### src/rtl/instr_mem_loader.sv
// Byte-stream program loader: takes a framed stream (count, big-endian words, XOR checksum),
// writes each word to instruction memory at consecutive word addresses and holds the CPU until done.
module instr_mem_loader (
    input  logic        clk,
    input  logic        reset,
    input  logic        load_start,
    input  logic        byte_valid,
    input  logic [7:0]  byte_data,
    output logic        byte_ready,
    output logic        mem_we,
    output logic [7:0]  mem_addr,
    output logic [31:0] mem_wdata,
    output logic        cpu_hold,
    output logic        load_done,
    output logic        load_error
);

    typedef enum logic [2:0] {
        S_IDLE, S_COUNT, S_DATA, S_WRITE, S_CHECK, S_DONE, S_ERROR
    } state_t;

    state_t      state_q, state_d;
    logic [6:0]  total_q, total_d;
    logic [6:0]  word_idx_q, word_idx_d;
    logic [1:0]  byte_idx_q, byte_idx_d;
    logic [7:0]  acc_q, acc_d;
    logic [7:0]  addr_q, addr_d;
    logic [31:0] wdata_q, wdata_d;
    logic        done_q, done_d;
    logic        accept;
    logic        restart;

    assign accept  = byte_valid && byte_ready;
    assign restart = load_start &&
                     (state_q == S_IDLE || state_q == S_DONE || state_q == S_ERROR);

    always_ff @(posedge clk or posedge reset) begin
        if (reset) begin
            state_q    <= S_IDLE;
            total_q    <= '0;
            word_idx_q <= '0;
            byte_idx_q <= '0;
            acc_q      <= '0;
            addr_q     <= '0;
            wdata_q    <= '0;
            done_q     <= 1'b0;
        end else begin
            state_q    <= state_d;
            total_q    <= total_d;
            word_idx_q <= word_idx_d;
            byte_idx_q <= byte_idx_d;
            acc_q      <= acc_d;
            addr_q     <= addr_d;
            wdata_q    <= wdata_d;
            done_q     <= done_d;
        end
    end

    always_comb begin
        state_d = state_q;
        unique case (state_q)
            S_IDLE, S_DONE, S_ERROR: if (load_start) state_d = S_COUNT;
            S_COUNT: begin
                if (accept) state_d = (byte_data > 8'd64) ? S_ERROR : S_DATA;
            end
            S_DATA: begin
                if (accept && byte_idx_q == 2'd3) state_d = S_WRITE;
            end
            S_WRITE: state_d = (word_idx_q + 7'd1 == total_q) ? S_CHECK : S_DATA;
            S_CHECK: begin
                if (accept) state_d = (byte_data == acc_q) ? S_DONE : S_ERROR;
            end
            default: state_d = S_IDLE;
        endcase
    end

    // Datapath: word assembly, running XOR checksum and write address capture
    always_comb begin
        total_d    = total_q;
        word_idx_d = word_idx_q;
        byte_idx_d = byte_idx_q;
        acc_d      = acc_q;
        addr_d     = addr_q;
        wdata_d    = wdata_q;
        done_d     = 1'b0;
        if (restart) begin
            word_idx_d = '0;
            byte_idx_d = '0;
            acc_d      = '0;
        end
        if (state_q == S_COUNT && accept) begin
            total_d = (byte_data == 8'd0) ? 7'd64 : byte_data[6:0];
            acc_d   = acc_q ^ byte_data;
        end
        if (state_q == S_DATA && accept) begin
            unique case (byte_idx_q)
                2'd0: wdata_d[31:24] = byte_data;
                2'd1: wdata_d[23:16] = byte_data;
                2'd2: wdata_d[15:8]  = byte_data;
                default: wdata_d[7:0] = byte_data;
            endcase
            byte_idx_d = byte_idx_q + 2'd1;
            acc_d      = acc_q ^ byte_data;
            if (byte_idx_q == 2'd3) addr_d = {word_idx_q[5:0], 2'b00};
        end
        if (state_q == S_WRITE) word_idx_d = word_idx_q + 7'd1;
        done_d = (state_q == S_CHECK) && accept && (byte_data == acc_q);
    end

    // Outputs are decodes of registered state, so the WRITE cycle never offers byte_ready
    always_comb begin
        byte_ready = (state_q == S_COUNT) || (state_q == S_DATA) || (state_q == S_CHECK);
        mem_we     = (state_q == S_WRITE);
        cpu_hold   = (state_q == S_COUNT) || (state_q == S_DATA) || (state_q == S_WRITE) ||
                     (state_q == S_CHECK) || (state_q == S_ERROR);
        load_error = (state_q == S_ERROR);
        load_done  = done_q;
        mem_addr   = addr_q;
        mem_wdata  = wdata_q;
    end

endmodule

### config.mk
export PLATFORM = ihp-sg13g2
export DESIGN_NAME = instr_mem_loader
export DESIGN_NICKNAME = d
export VERILOG_FILES = /design/src/rtl/instr_mem_loader.sv
export SDC_FILE = /design/constraint.sdc
export NUM_CORES = 1
export LEC_CHECK = 0
export BUFFER_PORTS_ARGS = -buffer_cell sg13g2_buf_4
export CORE_UTILIZATION = 50
export DETAILED_ROUTE_END_ITERATION = 6
export PLACE_DENSITY_LB_ADDON = 0.12
export REMOVE_ABC_BUFFERS = 1
export SLEW_MARGIN = 40
export SYNTH_ARGS = -nofsm -noshare
export SYNTH_HDL_FRONTEND = slang
export SYNTH_SLANG_ARGS = --single-unit
### constraint.sdc
create_clock -name clk -period 1.8 [get_ports clk]
set_input_delay 0.18 -clock clk [delete_from_list [all_inputs] [get_ports clk]]
set_output_delay 0.18 -clock clk [all_outputs]
set_load 0.02 [all_outputs]
-- Yosys cells after proc, flatten, opt, wreduce, memory -nomap -nowiden
Cells that the tools add are included.
- register bits: 66
- bits in latches: 0
- RAM bits: 0
- ROM bits: 0
- bits of input ports: 12
- output and inout bits: 45
- word-level logic and storage cells: 75
- memories kept: 0
- add/subtract/negate cells: 2
- $mul: 0
- div/mod/pow operators: 0
- order comparisons: 1
- eq/ne operators: 15
- shift-type cells: 0
- muxes and demuxes: 16
- bitwise operators: 2
- reductions and logical operators: 28
- operators by type and width (kind ; number):
    2-to-1 mux 8 bit ; 3
    2-to-1 mux 7 bit ; 3
    2-to-1 mux 3 bit ; 6
    case mux 3 bit (5 select lines) ; 1
    AND reduction 2 bit ; 5
    equality test 3 bit (second input constant) ; 3
    equality test 8 bit ; 1
    > comparator 8 x 7 -> 1 bit (second input constant) ; 1
    logical NOT 8 bit ; 1
    != test 2 bit (second input constant) ; 4
    XOR 8 bit ; 1
    adder 7 x 1 -> 7 bit (second input constant) ; 1
    equality test 7 bit ; 1
    logical AND 1 bit ; 7
    logical OR 1 bit ; 7
    equality test 3 x 2 -> 1 bit (second input constant) ; 2
    2-to-1 mux 2 bit ; 3
    OR reduction 3 bit ; 2
    equality test 2 bit (second input constant) ; 2
    AND reduction 4 bit ; 1
    nonzero test 2 bit ; 2
    equality test 3 x 1 -> 1 bit (second input constant) ; 1
    logical NOT 3 bit ; 1
    nonzero test 3 bit ; 1
    4 further kinds ; 4

-- Longest topological paths before layout
Gate-level depths: netlist (run 1).
- depth after elaboration: 7
- depth in mapped cells: 8
- gate-level depth less buffers: 6

-- Worst setup path before layout (run 1)
No wires, ideal clock.
- kind: register to register
- from: register state_q[2]
- to: register wdata_q[29], in the netlist mem_wdata[29]
- library setup time: 0.122 ns
- arrival time: 0.998 ns
- required time: 1.678 ns
- path slack: 0.679 ns
- cell stages (with the launch flop): 8
- path buffers: 2
- clock period less this slack: 1.121 ns
- path through: dfrbpq_1 > buf_16 > nor2_2 > and3_2 > nor2b_2 > nor2b_2 > buf_8 > mux2_1
- longest elaborated chain between the ends: 6
- elaborated cells on any way between the ends: 8
- classes of those cells: 3 x eq/ne; 5 x reduce/logical
- RTL lines (element ; RTL line ; source):
    start, declared ; 22 ; state_t state_q, state_d;
    start signal, assigned ; 48 ; state_q <= state_d;
    equality test 3 x 1 -> 1 bit / equality test 3 x 2 -> 1 bit (equally long branches) ; 112, 95 ;
    logical OR 1 bit (2 in a row) ; 112 ; byte_ready = (state_q == S_COUNT) || (state_q == S_DATA) || (state_q == S_CHECK);
    logical AND 1 bit ; 33 ; assign accept = byte_valid && byte_ready;
    logical AND 1 bit * ; 95 ; if (state_q == S_DATA && accept) begin
    AND reduction 2 bit (no source line) * ; n/a ;
    end signal, assigned ; 54 ; wdata_q <= wdata_d;
    end, declared ; 28 ; logic [31:0] wdata_q, wdata_d;
Mark *: on every way between the ends. The rest lies on a longest branch, timed or not.
A chain may end at the register's enable or synchronous reset.

-- Final worst setup path (run 1)
- from: register state_q[0]
- to: output mem_we
- longest elaborated chain between the ends: 1
- RTL lines (element ; RTL line ; source):
    equality test 3 x 2 -> 1 bit ; 113 ; mem_we = (state_q == S_WRITE);
    end, declared ; 10 ; output logic mem_we,
No other way between the ends.

==> impl_metrics.env, run 1 <==
export IMPL_cts_tree="done"
export IMPL_place_congestion=0.482
export IMPL_cp_cell_sequence="nor2b_2 > nand2_1 > inv_2 > buf_4"
export IMPL_htreeDepth=4
export IMPL_synth_top_cell_area_share_pct=54.8
export IMPL_synth_ff_type="dfrbpq_1"
export IMPL_rows=28
export IMPL_dieHeight_um=144
export IMPL_r2r_cells=7
export IMPL_crit_fanout=8
export IMPL_place_ws_ns=0.399
export IMPL_yosysWarnings=1
export IMPL_netlist_area_mm2=0.00590
export IMPL_die_area_mm2=0.0206
export IMPL_postSynthRegisterBits=66
export IMPL_avgSynthCellArea_um2=19.8
export IMPL_grt_max_degree=17
export IMPL_required_ns=1.62
export IMPL_layout_nets=390
export IMPL_power_leakage_nw=321
export IMPL_seq_power_share_pct=51.3
export IMPL_setup_viol=0
export IMPL_min_to="load_done"
export IMPL_p_sw_mw=1.48
export IMPL_period_share_pct=80.2
export IMPL_power_density_mw_per_mm2=810
export IMPL_core_mm2=0.0114
export IMPL_dr_pass1_iters=4
export IMPL_ant_nets=0
export IMPL_synth_commonest_cells="66 x dfrbpq_1, 44 x mux2_1, 38 x o21ai_1"
export IMPL_slowest_delay_ns=0.25
export IMPL_max_freq_mhz=693
export IMPL_cp_end_kind="output port"
export IMPL_worstSetupStartpointType="flip-flop"
export IMPL_cpMaxStageDelayCell="dfrbpq_1"
export IMPL_drv_cap=0
export IMPL_synth_area_leaders="dfrbpq_1 55%, mux2_1 14%, o21ai_1 5.8%"
export IMPL_regToRegStartpoint="state_q[2]"
export IMPL_ctsLongestPathBuffers=2
export IMPL_holdPathStages=2
export IMPL_grt_pass1_vias=2436
export IMPL_cts_setup_buffers=0
export IMPL_rrSetupSlack_ns=0.38
export IMPL_ctsHoldBuffers=0
export IMPL_fin_crit_ns=1.44
export IMPL_cts_made_buffers=17
export IMPL_num_io_pins=57
export IMPL_synth_most_common_cell="dfrbpq_1"
export IMPL_slew_headroom_pct=88.2
export IMPL_dr_wl_metal3_um=4290
export IMPL_grt_overflow_total=0
export IMPL_vias_per_cell=5.99
export IMPL_rsz0062_at_grt="no"
export IMPL_hold_class="in2reg"
export IMPL_violations="max-fanout violations"
export IMPL_taps=0
export IMPL_cts_sink_count=66
export IMPL_route_vias_total=2337
export IMPL_worst_pin_slew_ns=0.296
export IMPL_status="finished with violations"
export IMPL_drv_fanout=1
export IMPL_drive_gt1_share_pct=21.0
export IMPL_hpwlAfterDp_um=7590
export IMPL_routedWlPerCell_um=25.7
export IMPL_syn_inst=298
export IMPL_synth_area_leader_cell="dfrbpq_1"
export IMPL_ir_drop_uv=6290
export IMPL_track_usage_pct=7.12
export IMPL_cts_root_buf="buf_4"
export IMPL_cts_resized=0
export IMPL_crit_start="state_q[0]"
export IMPL_crit_arrival_ns=1.26
export IMPL_grt_pass1_wl_um=16100
export IMPL_syn_to_final_growth_pct=20.1
export IMPL_synth_distinct_cells=35
export IMPL_pwr_share_clk_pct=19.5
export IMPL_antenna_found_initial=0
export IMPL_top_layer="Metal4"
export IMPL_switching_share_pct=25.7
export IMPL_die_w_um=144
export IMPL_hp_start="byte_valid"
export IMPL_drt_metal2_wl_um=5550
export IMPL_drt_iter0_drc=140
export IMPL_metal4_length_um=183
export IMPL_fin_ws_ns=0.357
export IMPL_crit_type="reg2out"
export IMPL_internal_power_mw=4.26
export IMPL_clock_skew_ns=0.00578
export IMPL_remaining_drc_errors=0
export IMPL_clk_pin_slew_ns=0.03
export IMPL_clock_latency_ns=0.33
export IMPL_drt_wl_total_um=10000
export IMPL_diodes=0
export IMPL_hold_viol_final=0
export IMPL_synth_seq_area_share_pct=54.8
export IMPL_fin_setup_tns_ns=0
export IMPL_initial_utilization_pct=51.6
export IMPL_finalMaxSlewViolations=0
export IMPL_combPwrFrac_pct=29.2
export IMPL_r2r_end="acc_q[7]"
export IMPL_io_buffers=54
[how the worst max path moves through the flow]
stage	cells after the start	slack [ns]	end
after floorplan	1	0.26	acc_q[0]
after global placement	7	0.52	acc_q[5]
after detailed placement	7	0.40	acc_q[7]
after CTS	4	0.34	mem_we
after global routing	4	0.23	mem_we
final	4	0.36	mem_we
[cells in the final DEF (no fill, tap or decap), drive strengths merged, types with 2 or more instances in the layout]
cell    Yosys  routed
buf        22      99
dfrbpq     66      66
mux2       44      44
o21ai      38      38
inv         8      22
nor2       21      21
nand2b     14      14
nand2      14      14
xor2        9       9
a21oi       9       9
nand3       8       8
xnor2       8       8
nor2b       8       8
nor4        4       4
nor3        4       4
and2        4       4
a22oi       3       3
a21o        3       3
and3        3       3
or2         2       2
tielo       1       2
[worst max-delay path, delay by kind of cell, from the launching register on]
kind,cells,cell delay (ns)
flip-flops,1,0.25
AND/OR/NAND/NOR,2,0.43
buffers and inverters,2,0.25
[final cells by class]
cell class              instances  area, um^2
fillers                       582        4340
flip-flops and latches         66        3230
multi-input cells             201        2330
repair buffers                 82         998
clock buffers                  17         392
clock inverters                14        76.2
inverters                       8        45.4
tie cells                       2        14.5
[power groups by stage]
stage               clock [mW]  combinational [mW]  sequential, mW
global route              1.21                1.83            3.00
finish                    1.12                1.67            2.95
global placement             0                1.66            2.97
CTS                       1.13                1.69            2.96
floorplan                    0               0.845            3.10
detailed placement           0                1.69            2.97
[metrics by stage]
| step | cells | power [mW] | util (%) | hold slack, ns | cell area, um^2 |
|---|---|---|---|---|---|
| final | 390 | 5.74 | 62.0 | 0.0446 | 7090 |
| after global routing | 390 | 6.03 | 62.0 | 0.0280 | 7090 |
| after CTS | 390 | 5.78 | 62.0 | 0.0363 | 7090 |
| after detailed placement | 359 | 4.66 | 57.9 | 0.279 | 6620 |
| after global placement | 359 | 4.63 | 57.9 | 0.275 | 6620 |
| after floorplan | 277 | 3.95 | - | 0.274 | 5620 |
[sequential cells by signal, summed over array words and instances, names as in the netlist]
| name | cells |
|---|---|
| load_done | 1 |
| acc_q | 8 |
| mem_addr | 6 |
| total_q | 7 |
| word_idx_q | 7 |
| byte_idx_q | 2 |
| mem_wdata | 32 |
| state_q | 3 |
[cells by family (layout without fill, tap and decap cells)]
| family | after synthesis | in the layout | synth area share, % |
|---|---|---|---|
| DFF | 66 | 66 | 54.8 |
| and+or+nand+nor | 86 | 86 | 13.1 |
| AOI/OAI and AO/OA | 54 | 54 | 8.67 |
| buffers and inverters | 30 | 121 | 5.66 |
| muxes | 44 | 44 | 13.5 |
| xor gates and xnor gates | 17 | 17 | 4.18 |
| other | 1 | 2 | 0.123 |
[metal layers]
| layer | track usage [%] | up-vias |
|---|---|---|
| Metal5 | 0 | - |
| Metal4 | 0 | 0 |
| Metal3 | 11.1 | 41 |
| Metal2 | 18.1 | 1051 |
| Metal1 | - | 1245 |
Note: power is estimated with default switching activity, not from simulation.
==> run 2: changes to the inputs <==
clock period = 1.3 ns   (was 1.8 ns; I/O delays follow)
==> run 2 against run 1 <==
Effect of this change: the run still ends with max-fanout violations unresolved; register-to-register slack lost 0.28 ns; clock power rose by 39%; wire length grew 4.3%; critical path depth unchanged; critical endpoint unchanged; largest cell class unchanged; largest power group unchanged; highest routed layer unchanged.
==> impl_metrics.env, run 2 (synthesized netlist as in run 1, its figures left out) <==
export IMPL_path_depth=4
export IMPL_cp_cell_sequence="nor2b_2 > nand2_2 > inv_4 > buf_4"
export IMPL_hold_viol_final=0
export IMPL_place_congestion=0.485
export IMPL_max_freq_mhz=827
export IMPL_drt_iter0_drc=122
export IMPL_r2r_cells=6
export IMPL_crit_arrival_ns=1.08
export IMPL_track_usage_pct=7.44
export IMPL_cts_root_buf="buf_4"
export IMPL_regToRegStartpoint="state_q[0]"
export IMPL_ant_nets=0
export IMPL_slew_headroom_pct=88.9
export IMPL_multi_input_area_mm2=0.00236
export IMPL_crit_fanout=7
export IMPL_seq_power_share_pct=50.6
export IMPL_drv_cap=0
export IMPL_htreeDepth=4
export IMPL_power_density_mw_per_mm2=1110
export IMPL_regArea_mm2=0.00324
export IMPL_finalMaxSlewViolations=0
export IMPL_r2r_end="mem_wdata[25]"
export IMPL_worstSetupStartpointType="flip-flop"
export IMPL_largest_register_ffs=32
export IMPL_crit_start="state_q[0]"
export IMPL_route_vias_total=2410
export IMPL_drive_gt1_share_pct=24.4
export IMPL_path_delay_family="simple AND/OR/NAND/NOR gates"
export IMPL_combPwrFrac_pct=30.2
export IMPL_hold_class="in2reg"
export IMPL_hpwlAfterDp_um=7950
export IMPL_taps=0
export IMPL_die_w_um=144
export IMPL_antenna_found_initial=0
export IMPL_stdcell_area_mm2=0.00732
export IMPL_grt_max_degree=17
export IMPL_routedWlPerCell_um=26.0
export IMPL_cp_end_kind="output port"
export IMPL_final_cell_mix="64 x dfrbpq_1, 58 x buf_4, 44 x mux2_1, 38 x o21ai_1, 28 x buf_1"
export IMPL_clock_skew_ns=0.00247
export IMPL_ir_drop_uv=11800
export IMPL_slowest_delay_ns=0.24
export IMPL_pwr_share_clk_pct=19.2
export IMPL_clk_pin_slew_ns=0.03
export IMPL_postPlaceCellArea_mm2=0.00676
export IMPL_cts_made_buffers=17
export IMPL_cts_tree="done"
export IMPL_rows=28
export IMPL_drv_fanout=1
export IMPL_rrSetupSlack_ns=0.10
export IMPL_path_buf_inv=2
export IMPL_io_buffers=54
export IMPL_initial_utilization_pct=51.6
export IMPL_cts_sink_count=66
export IMPL_period_share_pct=93.0
export IMPL_clock_latency_ns=0.33
export IMPL_dieHeight_um=144
export IMPL_fillers=575
export IMPL_core_mm2=0.0114
export IMPL_rsz0062_at_grt="yes"
export IMPL_setup_viol=0
export IMPL_cpMaxStageDelayCell="dfrbpq_1"
export IMPL_diodes=0
export IMPL_status="finished with violations"
export IMPL_required_ns=1.17
export IMPL_worst_pin_slew_ns=0.279
export IMPL_violations="max-fanout violations"
export IMPL_grt_overflow_total=0
export IMPL_power_leakage_nw=310
export IMPL_ctsLongestPathBuffers=2
export IMPL_internal_power_mw=6.00
export IMPL_syn_to_final_growth_pct=23.9
export IMPL_p_sw_mw=2.10
export IMPL_num_io_pins=57
export IMPL_fin_util_pct=64.0
export IMPL_final_common_cell="dfrbpq_1"
export IMPL_vias_per_cell=6.00
export IMPL_die_area_mm2=0.0206
export IMPL_fin_crit_ns=1.21
export IMPL_dr_pass1_iters=4
export IMPL_worstSetupEndpoint="mem_we"
export IMPL_grt_pass1_vias=2522
export IMPL_crit_type="reg2out"
export IMPL_layout_nets=402
export IMPL_grt_pass1_wl_um=16900
export IMPL_switching_share_pct=25.9
export IMPL_remaining_drc_errors=0
export IMPL_drt_wl_total_um=10500
-- run 2: cell count changes in the layout (fill, tap and decap cells not counted), sizes merged --
cell         before  now
buf              99  110
dlygate4sd3       0    1
-- run 2: metal layers --
| metal | wire length, um | vias up | GRT usage, % |
|---|---|---|---|
| Metal2 | 5810 | 1091 | 19.5 |
| Metal5 | 0 | - | 0 |
| Metal3 | 4400 | 52 | 11.1 |
| Metal4 | 240 | 0 | 0.113 |
| Metal1 | - | 1267 | - |
-- run 2: through the flow --
step           instances  TNS [ns]  hold WS [ns]  worst slack (ns)  power [mW]
2_1_floorplan        277    -13.29         0.224            -0.192        5.46
3_5_place_dp         367         0         0.280            0.0370        6.51
4_1_cts              399         0        0.0682            0.0116        8.11
3_3_place_gp         367         0         0.275            0.0845        6.46
5_1_grt              402  -0.00267        0.0589          -0.00267        8.52
6_report             402         0        0.0798            0.0908        8.10
-- run 2: worst min-delay path by stage --
stage / endpoint / cells after the start / slack, ns / from
final: total_q[6] / 4 / 0.08 / byte_data[5]
after global routing: total_q[6] / 4 / 0.06 / byte_data[5]
after CTS: total_q[6] / 4 / 0.07 / byte_data[5]
after detailed placement: mem_addr[5] / 2 / 0.28 / mem_addr[5]
after global placement: mem_addr[5] / 2 / 0.27 / mem_addr[5]
after floorplan: load_done / 1 / 0.22 / byte_valid
-- run 2: layout make-up --
| type | instances | share of cell area (%) |
|---|---|---|
| clock buffers | 17 | 5.36 |
| tie cells | 2 | 0.198 |
| inverters | 8 | 0.670 |
| multi-input cells | 201 | 32.2 |
| clock inverters | 14 | 1.04 |
| repair buffers | 94 | 16.3 |
| flip-flops and latches | 66 | 44.2 |
-- run 2: power by group through the flow --
stage / registers (mW) / clock network, mW / logic (mW)
6_report: 4.10 / 1.56 / 2.45
5_1_grt: 4.18 / 1.68 / 2.66
4_1_cts: 4.10 / 1.58 / 2.43
3_5_place_dp: 4.11 / 0 / 2.40
3_3_place_gp: 4.10 / 0 / 2.36
2_1_floorplan: 4.29 / 0 / 1.17
-- run 2: worst register-to-register path, stage by stage (launching register included) --
cell      delay (ns)
dfrbpq_1        0.23
nor2_2          0.09
and3_2          0.17
nor2b_2         0.14
nor2b_2         0.19
buf_8           0.12
mux2_1          0.15
-- run 2: what timing repair did --
item	in CTS	in global routing
setup buffers	0	3
hold buffers	1	0
setup endpoints to repair	2	7
resized for setup	6	8
pin swaps	0	1
hold endpoints to repair	1	0
==> run 3: changes to the inputs <==
RECOVER_POWER = 25   (was unset)
==> run 3 against run 2 <==
Effect of this change: the flow still finishes with violations (max-fanout violations); register-to-register slack is essentially flat; core utilization shrank 0.16 points; non-clock buffer count is the same; via count grew 0.41%; sequential share of layout area grew 0.11 points; wire length is essentially flat; setup slack is essentially flat; combinational power is essentially flat; critical path type unchanged; largest power group unchanged.
==> impl_metrics.env, run 3 (synthesized netlist as in run 1, its figures left out) <==
export IMPL_final_common_cell="dfrbpq_1"
export IMPL_status="finished with violations"
export IMPL_place_congestion=0.485
export IMPL_taps=0
export IMPL_grt_pass1_vias=2522
export IMPL_remaining_drc_errors=0
export IMPL_rows=28
export IMPL_fin_util_pct=63.8
export IMPL_slew_headroom_pct=88.9
export IMPL_cts_root_buf="buf_4"
export IMPL_dr_pass1_iters=4
export IMPL_die_area_mm2=0.0206
export IMPL_fillers=578
export IMPL_drt_wl_total_um=10500
export IMPL_drt_metal2_wl_um=5810
export IMPL_hpwlAfterDp_um=7950
export IMPL_power_density_mw_per_mm2=1110
export IMPL_initial_utilization_pct=51.6
export IMPL_crit_fanout=7
export IMPL_postPlaceCellArea_mm2=0.00676
export IMPL_multi_input_area_mm2=0.00236
export IMPL_io_buffers=54
export IMPL_worst_pin_slew_ns=0.279
export IMPL_grt_max_degree=17
export IMPL_clk_pin_slew_ns=0.03
export IMPL_cts_tree="done"
export IMPL_diodes=0
export IMPL_route_vias_total=2420
export IMPL_drive_gt1_share_pct=23.6
export IMPL_ir_drop_uv=11800
export IMPL_dieHeight_um=144
export IMPL_grt_pass1_wl_um=16900
export IMPL_layout_nets=402
export IMPL_antenna_found_initial=0
export IMPL_max_freq_mhz=827
export IMPL_final_cell_mix="64 x dfrbpq_1, 57 x buf_4, 44 x mux2_1, 38 x o21ai_1, 30 x buf_1"
export IMPL_ctsLongestPathBuffers=2
export IMPL_syn_to_final_growth_pct=23.6
export IMPL_ant_nets=0
export IMPL_drt_iter0_drc=121
export IMPL_crit_arrival_ns=1.08
export IMPL_place_ws_ns=0.0370
export IMPL_hold_viol_final=0
export IMPL_track_usage_pct=7.44
export IMPL_regArea_mm2=0.00324
export IMPL_clock_skew_ns=0.00244
export IMPL_fin_crit_ns=1.21
export IMPL_htreeDepth=4
export IMPL_worstSetupStartpointType="flip-flop"
export IMPL_clock_latency_ns=0.33
export IMPL_required_ns=1.17
export IMPL_setup_viol=0
export IMPL_cts_made_buffers=17
export IMPL_fin_ws_ns=0.0909
export IMPL_drv_cap=0
export IMPL_core_mm2=0.0114
export IMPL_cp_end_kind="output port"
export IMPL_routedWlPerCell_um=26.0
export IMPL_finalMaxSlewViolations=0
export IMPL_period_share_pct=93.0
export IMPL_crit_type="reg2out"
export IMPL_drv_fanout=1
export IMPL_die_w_um=144
export IMPL_hold_class="in2reg"
export IMPL_num_io_pins=57
export IMPL_stdcell_area_mm2=0.00730
export IMPL_vias_per_cell=6.02
export IMPL_violations="max-fanout violations"
export IMPL_metal4_length_um=240
export IMPL_power_leakage_nw=310
export IMPL_grt_overflow_total=0
export IMPL_largest_register_ffs=32
export IMPL_dr_wl_metal3_um=4410
export IMPL_cts_sink_count=66
export IMPL_rsz0062_at_grt="yes"
-- run 3: cell count changes in the layout (fill, tap and decap cells not counted) --
cell           previous run  this run
buf_1                    28        30
buf_2                     3         2
buf_4                    58        57
buf_8                    21        20
dlygate4sd2_1             0         1
-- run 3: report_power, final --
| group | internal, mW | switching, mW | total [mW] |
|---|---|---|---|
| clock | 0.958 | 0.598 | 1.56 |
| sequential | 3.75 | 0.351 | 4.10 |
| combinational | 1.30 | 1.14 | 2.44 |
| total | 6.00 | 2.09 | 8.09 |
-- run 3: routing by layer --
layer | global-route usage (%) | vias to the layer above | part of all wire (%)
Metal5 | 0 | - | 0
Metal4 | 0.113 | 0 | 2.3
Metal3 | 11.1 | 54 | 42
Metal2 | 19.5 | 1098 | 56
Metal1 | - | 1268 | -
-- run 3: cell type report --
type                       count  area share, %
multi-input combinational    201           32.3
clock buffer                  17           5.37
inverter                       8          0.671
sequential                    66           44.4
clock inverter                14           1.04
timing repair buffer          94           16.1
tie                            2          0.199
-- run 3: worst paths after layout --
check | start | endpoint | slack (ns) | cells past startpoint
max in group asynchronous | reset | mem_wdata[6] | 0.49 | 4
worst max-delay path | state_q[0] | mem_we | 0.09 | 4
worst min register to register | mem_addr[5] | mem_addr[5] | 0.29 | 2
worst min-delay path | byte_data[5] | total_q[6] | 0.08 | 4
worst max register to register | state_q[0] | mem_wdata[25] | 0.09 | 6
min in group asynchronous | reset | mem_wdata[25] | 0.27 | 2
-- run 3: timing repair --
| action | in CTS | in global routing |
|---|---|---|
| setup buffers | 0 | 3 |
| gates cloned | 0 | 0 |
| resized for setup | 6 | 8 |
| endpoints found under the hold margin | 1 | 0 |
| hold buffers | 1 | 0 |
| setup endpoints to repair | 2 | 7 |
| pin swaps | 0 | 1 |
-- run 3: per-stage QoR --
stage,total power [mW],hold slack [ns],cells,setup TNS [ns]
global placement,6.46,0.275,367,0
finish,8.09,0.0787,402,0
floorplan,5.46,0.224,277,-13.29
detailed placement,6.51,0.280,367,0
global route,8.51,0.0589,402,-0.00267
CTS,8.11,0.0682,399,0
-- run 3: worst max-delay path, cell delays in order, from the launching register on --
cell and delay (ns):
dfrbpq_1 0.24, nor2b_2 0.19, nand2_2 0.14, inv_4 0.07, buf_4 0.11
